### src/rtl/rr_arb_mux.sv
// -----------------------------------------------------------------------------
// rr_arb_mux
//
// Round-robin arbitrated N:1 multiplexer with a registered output stage.
// Each input channel uses a valid/ready handshake; one requesting channel is
// granted per cycle and its data is captured into a single output register,
// which is itself drained through a valid/ready handshake.
//
// Parameters:
//   WIDTH  data width per channel (>= 1)
//   N      number of input channels (>= 2, any value)
//   SELW   channel index width, derived as $clog2(N)
//
// Ports:
//   clk          clock, rising-edge
//   rst_n        asynchronous active-low reset
//   prio_mode_i  1 = fixed priority (lowest index wins), 0 = round-robin
//                (present only when RR_ARB_MUX_STRICT_PRIO_EN is defined)
//   in_valid_i   per-channel request, bit i = channel i
//   in_ready_o   per-channel accept, one-hot or zero
//   in_data_i    channel i data at [i*WIDTH +: WIDTH]
//   out_valid_o  output register holds a valid beat
//   out_ready_i  consumer accepts the beat
//   out_data_o   registered data of the granted channel
//   out_sel_o    registered index of the channel that produced out_data_o
//
// Optional feature macro: RR_ARB_MUX_STRICT_PRIO_EN
// -----------------------------------------------------------------------------
module rr_arb_mux #(
  parameter  int WIDTH = 32,
  parameter  int N     = 4,
  localparam int SELW  = $clog2(N)
) (
  input  logic                 clk,
  input  logic                 rst_n,
`ifdef RR_ARB_MUX_STRICT_PRIO_EN
  input  logic                 prio_mode_i,
`endif
  input  logic [N-1:0]         in_valid_i,
  output logic [N-1:0]         in_ready_o,
  input  logic [N*WIDTH-1:0]   in_data_i,
  output logic                 out_valid_o,
  input  logic                 out_ready_i,
  output logic [WIDTH-1:0]     out_data_o,
  output logic [SELW-1:0]      out_sel_o
);

  // ---------------------------------------------------------------------------
  // State
  // ---------------------------------------------------------------------------
  logic             out_valid_q, out_valid_d;
  logic [WIDTH-1:0] out_data_q,  out_data_d;
  logic [SELW-1:0]  out_sel_q,   out_sel_d;
  logic [SELW-1:0]  last_grant_q, last_grant_d;

  // ---------------------------------------------------------------------------
  // Unpack channel data into an indexable array
  // ---------------------------------------------------------------------------
  logic [WIDTH-1:0] chan_data [N];

  generate
    for (genvar gi = 0; gi < N; gi++) begin : g_chan
      assign chan_data[gi] = in_data_i[gi*WIDTH +: WIDTH];
    end
  endgenerate

  // ---------------------------------------------------------------------------
  // Arbitration
  // ---------------------------------------------------------------------------
  logic             load;
  logic [N-1:0]     grant_vec;
  logic             grant_any;
  logic [SELW-1:0]  grant_idx;
  logic [SELW-1:0]  start_idx;
  logic [SELW:0]    cand;

  // The output stage can accept a new beat when it is empty or being drained.
  assign load = !out_valid_q || out_ready_i;

  always_comb begin
    grant_vec = '0;
    grant_any = 1'b0;
    grant_idx = '0;
    cand      = '0;

    // Search begins one past the last winner; explicit wrap because N need
    // not be a power of two.
    if (last_grant_q == SELW'(N - 1)) begin
      start_idx = '0;
    end else begin
      start_idx = last_grant_q + SELW'(1);
    end

`ifdef RR_ARB_MUX_STRICT_PRIO_EN
    if (prio_mode_i) begin
      start_idx = '0;
    end
`endif

    for (int k = 0; k < N; k++) begin
      cand = {1'b0, start_idx} + (SELW+1)'(k);
      if (cand >= (SELW+1)'(N)) begin
        cand = cand - (SELW+1)'(N);
      end
      if (!grant_any && in_valid_i[cand[SELW-1:0]]) begin
        grant_any                = 1'b1;
        grant_vec[cand[SELW-1:0]] = 1'b1;
        grant_idx                = cand[SELW-1:0];
      end
    end
  end

  // Gated by rst_n so no channel sees an accept while the block is held in
  // reset (the registers are cleared, which would otherwise make load=1).
  assign in_ready_o = (load && rst_n) ? grant_vec : '0;

  // ---------------------------------------------------------------------------
  // Next-state logic
  // ---------------------------------------------------------------------------
  always_comb begin
    out_valid_d  = out_valid_q;
    out_data_d   = out_data_q;
    out_sel_d    = out_sel_q;
    last_grant_d = last_grant_q;

    if (load) begin
      if (grant_any) begin
        // Transfer: a granted channel is by construction valid.
        out_valid_d  = 1'b1;
        out_data_d   = chan_data[grant_idx];
        out_sel_d    = grant_idx;
        last_grant_d = grant_idx;
      end else begin
        // Drain without refill; data/sel keep their last values.
        out_valid_d = 1'b0;
      end
    end
  end

  // ---------------------------------------------------------------------------
  // Registers
  // ---------------------------------------------------------------------------
  always_ff @(posedge clk or negedge rst_n) begin
    if (!rst_n) begin
      out_valid_q  <= 1'b0;
      out_data_q   <= '0;
      out_sel_q    <= '0;
      last_grant_q <= SELW'(N - 1);
    end else begin
      out_valid_q  <= out_valid_d;
      out_data_q   <= out_data_d;
      out_sel_q    <= out_sel_d;
      last_grant_q <= last_grant_d;
    end
  end

  assign out_valid_o = out_valid_q;
  assign out_data_o  = out_data_q;
  assign out_sel_o   = out_sel_q;

endmodule

### config.mk
export PLATFORM = ihp-sg13g2
export DESIGN_NAME = rr_arb_mux
export DESIGN_NICKNAME = d
export VERILOG_FILES = /design/src/rtl/rr_arb_mux.sv
export SDC_FILE = /design/constraint.sdc
export NUM_CORES = 1
export LEC_CHECK = 0
export ABC_AREA = 0
export BUFFER_PORTS_ARGS = -buffer_cell sg13g2_buf_2
export CAP_MARGIN = 5
export CORE_ASPECT_RATIO = 0.7
export CORE_MARGIN = 25
export CORE_UTILIZATION = 35
export DETAILED_ROUTE_END_ITERATION = 10
export GPL_TIMING_DRIVEN = 0
export MAX_ROUTING_LAYER = Metal4
export PLACE_DENSITY = 0.65
export REMOVE_ABC_BUFFERS = 1
export SYNTH_ARGS = -nofsm -noshare
export SYNTH_HDL_FRONTEND = slang
export SYNTH_SLANG_ARGS = --single-unit
### constraint.sdc
create_clock -name clk -period 1.3 [get_ports clk]
set_clock_uncertainty 0.05 [all_clocks]
set_input_delay 0.065 -clock clk [delete_from_list [all_inputs] [get_ports clk]]
set_output_delay 0.065 -clock clk [all_outputs]
set_load 0.05 [all_outputs]
* Word level (Yosys, flattened, before mapping)
Cells that the tools add are included.
** Storage, ports and cells
- Flip-flop bits (word level) :: 37
- Input port bits :: 135
** Cells by class
- Add/sub/neg operators :: 8
- Magnitude comparators :: 13
- Eq/ne operators :: 1
- Multiplexer cells :: 38
- Bitwise logic cells :: 4
- Reductions and logical operators :: 14
** Operator list (count)
- 32-bit binary-select mux with 2-bit select :: 1
- 32-bit 2-to-1 mux :: 2
- 4-bit 2-to-1 mux :: 5
- 2-bit 2-to-1 mux :: 9
- 1-bit 2-to-1 mux :: 13
- 3-bit >= comparator (second input constant) :: 4
- 2-bit by 3-bit < comparator with 1-bit output (second input constant) :: 4
- 4-bit bitwise OR :: 3
- 1-bit binary-select mux with 2-bit select :: 4
- 1-bit demux with 2-bit select :: 4
- 2-bit by 1-bit >= comparator with 1-bit output (second input constant) :: 4
- 1-bit logical AND :: 8
- 2-bit by 1-bit subtractor with 2-bit output (second input constant) :: 4
- 2-bit by 2-bit adder with 3-bit output (second input constant) :: 2
- 1-bit logical NOT :: 4
- 2-bit by 1-bit adder with 3-bit output (second input constant) :: 1
- 2-bit by 3-bit >= comparator with 1-bit output (second input constant) :: 1
- 2-bit NOT with 3-bit output :: 1
- 2-bit by 1-bit adder with 2-bit output (second input constant) :: 1
- 2-bit == test (second input constant) :: 1
- 2-bit AND reduction :: 1
- 1-bit logical OR :: 1

* Longest topological paths before layout
Gate-level depths: netlist (run 1).
- Word-level depth :: 20
- Mapped depth :: 9

* Worst setup path before layout (run 1)
Ideal clock, no wire load.
- Kind :: register to register
- Start point :: register last_grant_q[1]
- End point :: register out_data_q[17] (netlist: out_data_o[17])
- Setup time :: 120 ps
- Data arrival time :: 1053 ps
- Data required time :: 1130 ps
- Slack :: 77 ps
- Stages on the path, launching flop included :: 10
- Path buffers :: 3
- Clock period less this slack :: 1223 ps
- Path through :: dfrbpq_1 buf_8 mux2_1 a22oi_1 o21ai_1 buf_8 buf_16 mux2_1 a22oi_1 nand2_1
** Between the ends
- Word-level cells in the longest chain between the ends :: 20
** RTL lines
- start, declared :: RTL line 54 : logic [SELW-1:0] last_grant_q, last_grant_d;
- start signal, assigned :: RTL line 148 : last_grant_q <= SELW'(N - 1);
- start signal, assigned :: RTL line 153 : last_grant_q <= last_grant_d;
- 2-bit by 1-bit adder with 2-bit output / 2-bit == test (equally long branches) :: RTL line 91, 88
- 2-bit 2-to-1 mux * :: RTL line 88 : if (last_grant_q == SELW'(N - 1)) begin
- parallel branches: the longest is 18 deep, another holds 2-bit by 1-bit adder with 3-bit output
- end signal, assigned :: RTL line 151 : out_data_q <= out_data_d;
- end, declared :: RTL line 52 : logic [WIDTH-1:0] out_data_q, out_data_d;
Mark *: on every way between the ends. The select of a mux whose other input is x is not followed.
A chain may end at the register's enable or synchronous reset.

* Final worst setup path (run 1)
- Start point :: register last_grant_q[1]
- End point :: register out_data_q[5] (netlist: out_data_o[5])
The elaborated chain is that of the path after synthesis.

==> results of run 1 <==
==> state kept, by name, summed over array words and instances (netlist names) <==
register and cells:
out_sel_o 2, out_data_o 32, out_valid_o 1, last_grant_q 2
==> stage by stage <==
step           util [%]  setup WS [ps]  total power, mW  cell area (µm²)  cells
2_1_floorplan         -          -2243            3.435             4228    243
3_3_place_gp      46.88          -3021            4.076             5797    416
3_5_place_dp      49.16         -999.2            3.862             6080    455
4_1_cts           55.08         -123.7            4.751             6811    479
5_1_grt           56.31         -242.8            5.031             6964    484
6_report          56.31         -154.9            4.809             6964    484
==> what timing repair did <==
action | CTS | global route
pin swaps | 42 | 18
hold buffers | 0 | 0
setup buffers | 12 | 6
endpoints found under the setup margin | 37 | 32
gates resized for setup | 65 | 13
==> where the power goes <==
part | switching [mW] | internal, mW
combinational | 1.16 | 1.08
clock | 0.261 | 0.260
sequential | 0.104 | 1.95
total | 1.53 | 3.28
==> final cells by class <==
class	instances	area [µm²]	area share, %
Clock buffer	9	130.6	1.876
Clock inverter	3	16.33	0.2345
Inverter	3	18.14	0.2606
Multi-Input combinational cell	203	2406	34.55
Sequential cell	37	1816	26.08
Timing Repair Buffer	229	2576	37.00
==> synthesized netlist by cell type <==
cell | instances | area share [%]
sg13g2_buf_1 | 10 | 1.6
sg13g2_mux2_2 | 6 | 2.6
sg13g2_buf_8 | 3 | 1.5
sg13g2_inv_1 | 3 | 0.36
sg13g2_nand2b_1 | 3 | 0.59
sg13g2_nor2b_1 | 3 | 0.59
sg13g2_a22oi_1 | 35 | 8.3
sg13g2_nand3_1 | 5 | 0.99
sg13g2_nand4_1 | 2 | 0.47
sg13g2_nor2_1 | 3 | 0.47
sg13g2_or2_1 | 2 | 0.40
sg13g2_a21o_1 | 2 | 0.55
sg13g2_buf_16 | 4 | 4.0
sg13g2_buf_2 | 4 | 0.79
sg13g2_mux2_1 | 60 | 24
sg13g2_nand2_1 | 69 | 11
sg13g2_nand3b_1 | 1 | 0.28
sg13g2_dfrbpq_1 | 37 | 40
sg13g2_a21oi_1 | 5 | 0.99
sg13g2_o21ai_1 | 7 | 1.4
==> logic make-up after synthesis <==
group / count (synthesis) / synth area share [%]
mux: 66 / 26.34
compound gates: 49 / 11.20
simple gates: 88 / 14.71
buf+inv: 24 / 8.227
flops: 37 / 39.51
==> final timing paths <==
check	slack (ps)	startpoint	endpoint
max in group asynchronous	730	rst_n	out_data_o[30]
max reg2reg	-150	last_grant_q[1]	out_data_o[5]
min in group asynchronous	130	rst_n	last_grant_q[0]
min	70	in_data_i[105]	out_data_o[9]
min reg2reg	240	out_data_o[29]	out_data_o[29]
max	-150	last_grant_q[1]	out_data_o[5]
==> tightest hold or removal path: cells and delay by family <==
kind	cells	cell delay [ps]
AOI/OAI and AO/OA	1	50
buffers and inverters	1	50
and+or+nand+nor	1	30
muxes	1	80
==> routing by layer <==
metal   wire, µm  track usage (%)  part of all wire, %
Metal2      7591            15.90                   49
Metal3      7794            13.68                   50
Metal4       184           0.1453                  1.2
Metal5         0                -                    0
==> out/results.env, run 1 <==
TIMING.FINAL.HOLD_VIOLATIONS=0
FILLERINSTANCES=718
DETAIL_ROUTE.DRC_VIOLATIONS=0
SETUP_REPAIR_AFTER_GLOBAL_ROUTING_MISSED_ITS_MARGIN='yes'
TIMING.HOLD.WORST.CLASS='input pin to flip-flop'
MOST_COMMON_CELL_AFTER_LAYOUT_FILL_AND_TAPS_ASIDE='sg13g2_buf_2'
WORST-SETUP-PATH-TYPE='flip-flop to flip-flop'
IR_DROP_uV=12920
SYNTH_SEQUENTIAL_AREA_RATIO_PCT=39.51
CLOCK_TREE_FROM_TRITONCTS='done'
POST_SYNTH.CELL_AREA_AVG_UM2=17.38
CRITICAL_PATH.MAX_STAGE_DELAY_PS=200
CRITICAL_PATH_BUF_INV_COUNT=6
FLOORPLAN.IO_PINS=174
DIODES=0
AREA_GROWTH_PCT=51.76
CRITICAL_PATH.CELL_CHAIN='buf_8, mux2_1, a22oi_1, o21ai_1, buf_2, buf_8, buf_16, buf_16, buf_16, mux2_1, a22oi_1, nand2_1'
GRT_RESIDUAL_OVERFLOW=0
GRT_PASS1_WL_MM=22.14
POSTLAYOUTSETUPSLACKWORST_PS=-154.9
TIMING_WORST_SLEW_PIN_VALUE_PS=264.1
SYNTHESIS.AREA_MM2=0.004589
INITIAL_UTILIZATION_PCT=37.10
LEAKAGE_nW=392.7
YOSYS_WARNINGS=1
FLOORPLAN.DIE.HEIGHT_UM=145.8
VIOLATIONS_IN_THE_FINAL_REPORTS='setup timing'
TIMING.FINAL.CRIT_PERIOD_PS=1455
DRIVE_GT1_SHARE_PCT=46.69
DETAIL-ROUTE-ANTENNA-NETS=0
HOLD_PATH_DEPTH=4
R2R_CELLS=12
CTS_HTREE_LEVELS=3
ROOT_BUFFER='sg13g2_buf_4'
COREAREA_MM2=0.01237
CRITICAL_PATH_DEPTH=12
CLKSINKCOUNT=37
RUN_STATUS='finished, violations left'
NETS=618
DETAIL_ROUTE.WIRELENGTH_MM=15.57
SETUP-TNS-FINAL_PS=-2924
TIMING.CRITICAL_PATH.FROM_TYPE='flip-flop'
DIE_AREA_MM2=0.02724
CRIT_FAMILY='buffers and inverters'
WORST_SKEW_PAIR.LATE_LATENCY_PS=220
CTS_BUFFER_DEPTH=2
WORSTPATHREQUIRED_PS=1350
LAYOUT_COMMON_CELLS='sg13g2_buf_2 (180), sg13g2_nand2_1 (69), sg13g2_mux2_1 (60)'
SYNTH.LIB_CELLS_USED.DISTINCT=20
FP.DIEW_UM=186.9
CRITPATHSLOWESTCELL='sg13g2_dfrbpq_2'
INITIALDRTVIOLATIONCOUNT=204
PERIOD_SHARE_PCT=111.9
CELLPOWERDENSITY_mW_PER_MM2=690.6
SYN_INST=264
NUMBER_OF_GLOBAL_ROUTE_VIAS_BEFORE_REPAIR=3014
FINALMAXSLEWVIOLATIONS=0
FIRST_PASS_ITERS=4
CPMOSTUSEDCELL='sg13g2_buf_16'
GRT_UTIL_ALL_LAYERS_PCT=10.19
MAXCAPVIOLATIONS=0
CTS.CLK_SLEW.WORST_PATHS_PS=40
GRT_MAX_DEGREE=9
GRT_ANTENNA_BEFORE_REPAIR=0
ROUTED_WIRE_PER_STD_CELL_UM=32.17
NUMBER_OF_CTS_INSERTED_BUFFERS=9
CRIT_ARRIVAL_PS=1510
TAPCELLCOUNT=0
IO_BUFFERS=173
WORSTPATHMAXFANOUT=8
TIMING.SLEW.HEADROOM_PCT=89.47
ENDPOINT_KIND='flip-flop'
VIAS=2703
PLACE_CONGESTION=0.7763
FANOUT_VIOLATIONS=0
HOLD_SLACK_PS=70.85
PER_CELL_VIA_COUNT_IN_THE_ROUTED_DESIGN=5.585
SYNTH_SEQ_CELLS=37
DETAILED_PLACE_HPWL_MM=13.00
MAX_CLOCK_FREQ_MHz=687.3
SETUP_VIOL=32
ROW_COUNT=24
No activity file was read; power rests on OpenSTA's default activity.
==> inputs of run 2 (changes only) <==
--- a/config.mk
+++ b/config.mk
@@ -6,7 +6,7 @@
 export NUM_CORES = 1
 export LEC_CHECK = 0
 export ABC_AREA = 0
-export BUFFER_PORTS_ARGS = -buffer_cell sg13g2_buf_2
+export BUFFER_PORTS_ARGS = -buffer_cell sg13g2_buf_4
 export CAP_MARGIN = 5
 export CORE_ASPECT_RATIO = 0.7
 export CORE_MARGIN = 25
==> run 2 against run 1 <==
The flow still finishes with violations (setup timing). Global-route usage increased by 0.54 points. Sequential power is essentially flat. Final area rose by 11%. Die area stayed put. Final cell count is 0.62% lower. Critical path depth fell by 1. Hold slack better by 7.3 ps. Clock-buffer cell count did not move. First-iteration DRC count is 21% lower. Non-clock buffer count fell by 3. Via count fell by 2.1%. Critical path type unchanged. Largest cell class unchanged. Highest routed layer unchanged.
==> out/results.env, run 2 (synthesis gave the netlist of run 1 again) <==
TIMING.SLEW.HEADROOM_PCT=90.00
INITIAL_UTILIZATION_PCT=37.10
TIMING_WORST_SLEW_PIN_VALUE_PS=250.8
CRIT_ARRIVAL_PS=1460
WORSTPATHREQUIRED_PS=1350
P_SWITCHING_mW=1.540
WORSTPATHMAXFANOUT=8
MAXCAPVIOLATIONS=0
ENDPOINT_KIND='flip-flop'
CTS_HTREE_LEVELS=3
DETAIL_ROUTE.DRC_VIOLATIONS=0
RUN_STATUS='finished, violations left'
AREA_GROWTH_PCT=68.96
SETUP_REPAIR_AFTER_GLOBAL_ROUTING_MISSED_ITS_MARGIN='yes'
NETS=615
VIOLATIONS_IN_THE_FINAL_REPORTS='setup timing'
ROOT_BUFFER='sg13g2_buf_4'
LARGEST_REG_FLOPS=32
IO_BUFFERS=173
VIAS=2647
TIMING.FINAL.CRIT_PERIOD_PS=1409
P_COMB_SHARE_PCT=47.8
DETAILED_PLACE_HPWL_MM=13.78
GRT_MAX_DEGREE=9
FLOORPLAN.DIE.HEIGHT_UM=145.8
MAX_CLOCK_FREQ_MHz=709.9
CRIT_FAMILY='buffers and inverters'
CRITICAL_PATH.MAX_STAGE_DELAY_PS=190
IR_DROP_uV=21000
LAYOUT_COMMON_CELLS='sg13g2_buf_4 (189), sg13g2_nand2_1 (69), sg13g2_mux2_1 (60)'
CELLPOWERDENSITY_mW_PER_MM2=641.1
POSTLAYOUTSETUPSLACKWORST_PS=-108.7
POWER.SEQUENTIAL.FRACTION_PCT=41.5
FINALMAXSLEWVIOLATIONS=0
TIMING.CRITICAL_PATH.FROM_TYPE='flip-flop'
CLKPWRFRAC_PCT=10.7
WORST_SKEW_PAIR.LATE_LATENCY_PS=230
REPORT.POWER.TOTAL_mW=4.970
CRITICAL_PATH.CELL_CHAIN='buf_8, mux2_1, a22oi_1, o21ai_1, buf_4, buf_8, buf_16, buf_16, mux2_1, a22oi_1, nand2_1'
CRITPATHSLOWESTCELL='sg13g2_dfrbpq_2'
FILLERINSTANCES=633
PERIOD_SHARE_PCT=108.4
FLOORPLAN.IO_PINS=174
FIRST_PASS_ITERS=4
MULTI_INPUT_AREA_MM2=0.002406
CRITICAL_PATH_BUF_INV_COUNT=5
REGISTER_AREA_MM2=0.001816
WORST-SETUP-PATH-TYPE='flip-flop to flip-flop'
TIMING.HOLD.WORST.CLASS='input pin to flip-flop'
GRT_ANTENNA_BEFORE_REPAIR=0
CLOCK_TREE_FROM_TRITONCTS='done'
DIODES=0
GRT_RESIDUAL_OVERFLOW=0
GRT_UTIL_ALL_LAYERS_PCT=10.73
TIMING.FINAL.HOLD_VIOLATIONS=0
DETAIL-ROUTE-ANTENNA-NETS=0
CLKSINKCOUNT=37
NUMBER_OF_CTS_INSERTED_BUFFERS=9
PLACE_CONGESTION=0.7599
NUMBER_OF_GLOBAL_ROUTE_VIAS_BEFORE_REPAIR=2993
ROW_COUNT=24
COREAREA_MM2=0.01237
GRT_PASS1_WL_MM=22.92
ROUTED_WIRE_PER_STD_CELL_UM=33.85
SETUP_VIOL=29
FANOUT_VIOLATIONS=0
LEAKAGE_nW=369.2
PRECTSSETUPSLACK_PS=-694.4
DIE_AREA_MM2=0.02724
SW_FRAC_OF_TOTAL_PCT=30.98
CTS.CLK_SLEW.WORST_PATHS_PS=40
DRIVE_GT1_SHARE_PCT=46.36
TAPCELLCOUNT=0
DETAIL_ROUTE.WIRELENGTH_MM=16.28
POWER.INTERNAL_mW=3.430
CTS_BUFFER_DEPTH=2
FP.DIEW_UM=186.9
INITIALDRTVIOLATIONCOUNT=162
MOST_COMMON_CELL_AFTER_LAYOUT_FILL_AND_TAPS_ASIDE='sg13g2_buf_4'
PER_CELL_VIA_COUNT_IN_THE_ROUTED_DESIGN=5.503
==> run 2: worst reg2reg max path: cells and delay by family, from the launching register on <==
| family | cells | stage delay (ps) |
|---|---|---|
| muxes | 2 | 290 |
| AOI/OAI and AO/OA | 3 | 230 |
| DFF | 1 | 190 |
| buffers and inverters | 5 | 440 |
| and+or+nand+nor | 1 | 80 |
==> run 2: layer usage <==
metal	vias up	global-route usage [%]	routed length (µm)	share of wire, %
Metal1	1404	-	-	-
Metal2	1223	16.70	7835	48
Metal3	20	14.51	8362	51
Metal4	0	0.04842	86	0.53
Metal5	-	-	0	0
==> run 2: cell type report <==
class,count,share of cell area (%)
flip-flops and latches,37,23.43
clock inverters,3,0.2106
inverters,3,0.2106
multi-input cells,203,31.03
clock buffers,9,1.685
repair buffers,226,43.44
==> run 2: final timing paths <==
kind                             endpoint  slack, ps             from  depth (start not counted)
min reg2reg                out_data_o[29]        240   out_data_o[29]                          2
max in group asynchronous  out_data_o[20]        720            rst_n                          3
max                         out_data_o[0]       -110  last_grant_q[1]                         11
min                        out_data_o[22]         80   in_data_i[118]                          4
min in group asynchronous  out_data_o[30]         90            rst_n                          2
max reg2reg                 out_data_o[0]       -110  last_grant_q[1]                         11
==> run 2: what timing repair did <==
action,CTS,global route
setup endpoints to repair,34,33
gates resized for setup,56,16
hold buffers,0,0
pin swaps,14,33
setup buffers,9,6
hold endpoints to repair,0,0
==> run 2: power groups by stage <==
| stage | registers (mW) | logic (mW) | clock network, mW |
|---|---|---|---|
| after floorplan | 2.55 | 0.882 | 0 |
| after global placement | 2.07 | 2.28 | 0 |
| after detailed placement | 2.07 | 2.04 | 0 |
| after CTS | 2.06 | 2.26 | 0.540 |
| after global routing | 2.09 | 2.51 | 0.584 |
| final | 2.06 | 2.38 | 0.532 |
==> run 2: per-stage QoR <==
step / TNS, ps / instance area, µm² / hold WS, ps / utilization, % / instances
CTS: -1176 / 7530 / 69.21 / 60.89 / 475
floorplan: -74080 / 4228 / 112.0 / - / 243
detailed placement: -16250 / 7014 / 227.8 / 56.72 / 454
finish: -1431 / 7753 / 78.12 / 62.69 / 481
global route: -4467 / 7753 / 69.16 / 62.69 / 481
global placement: -106860 / 6739 / 223.1 / 54.49 / 416
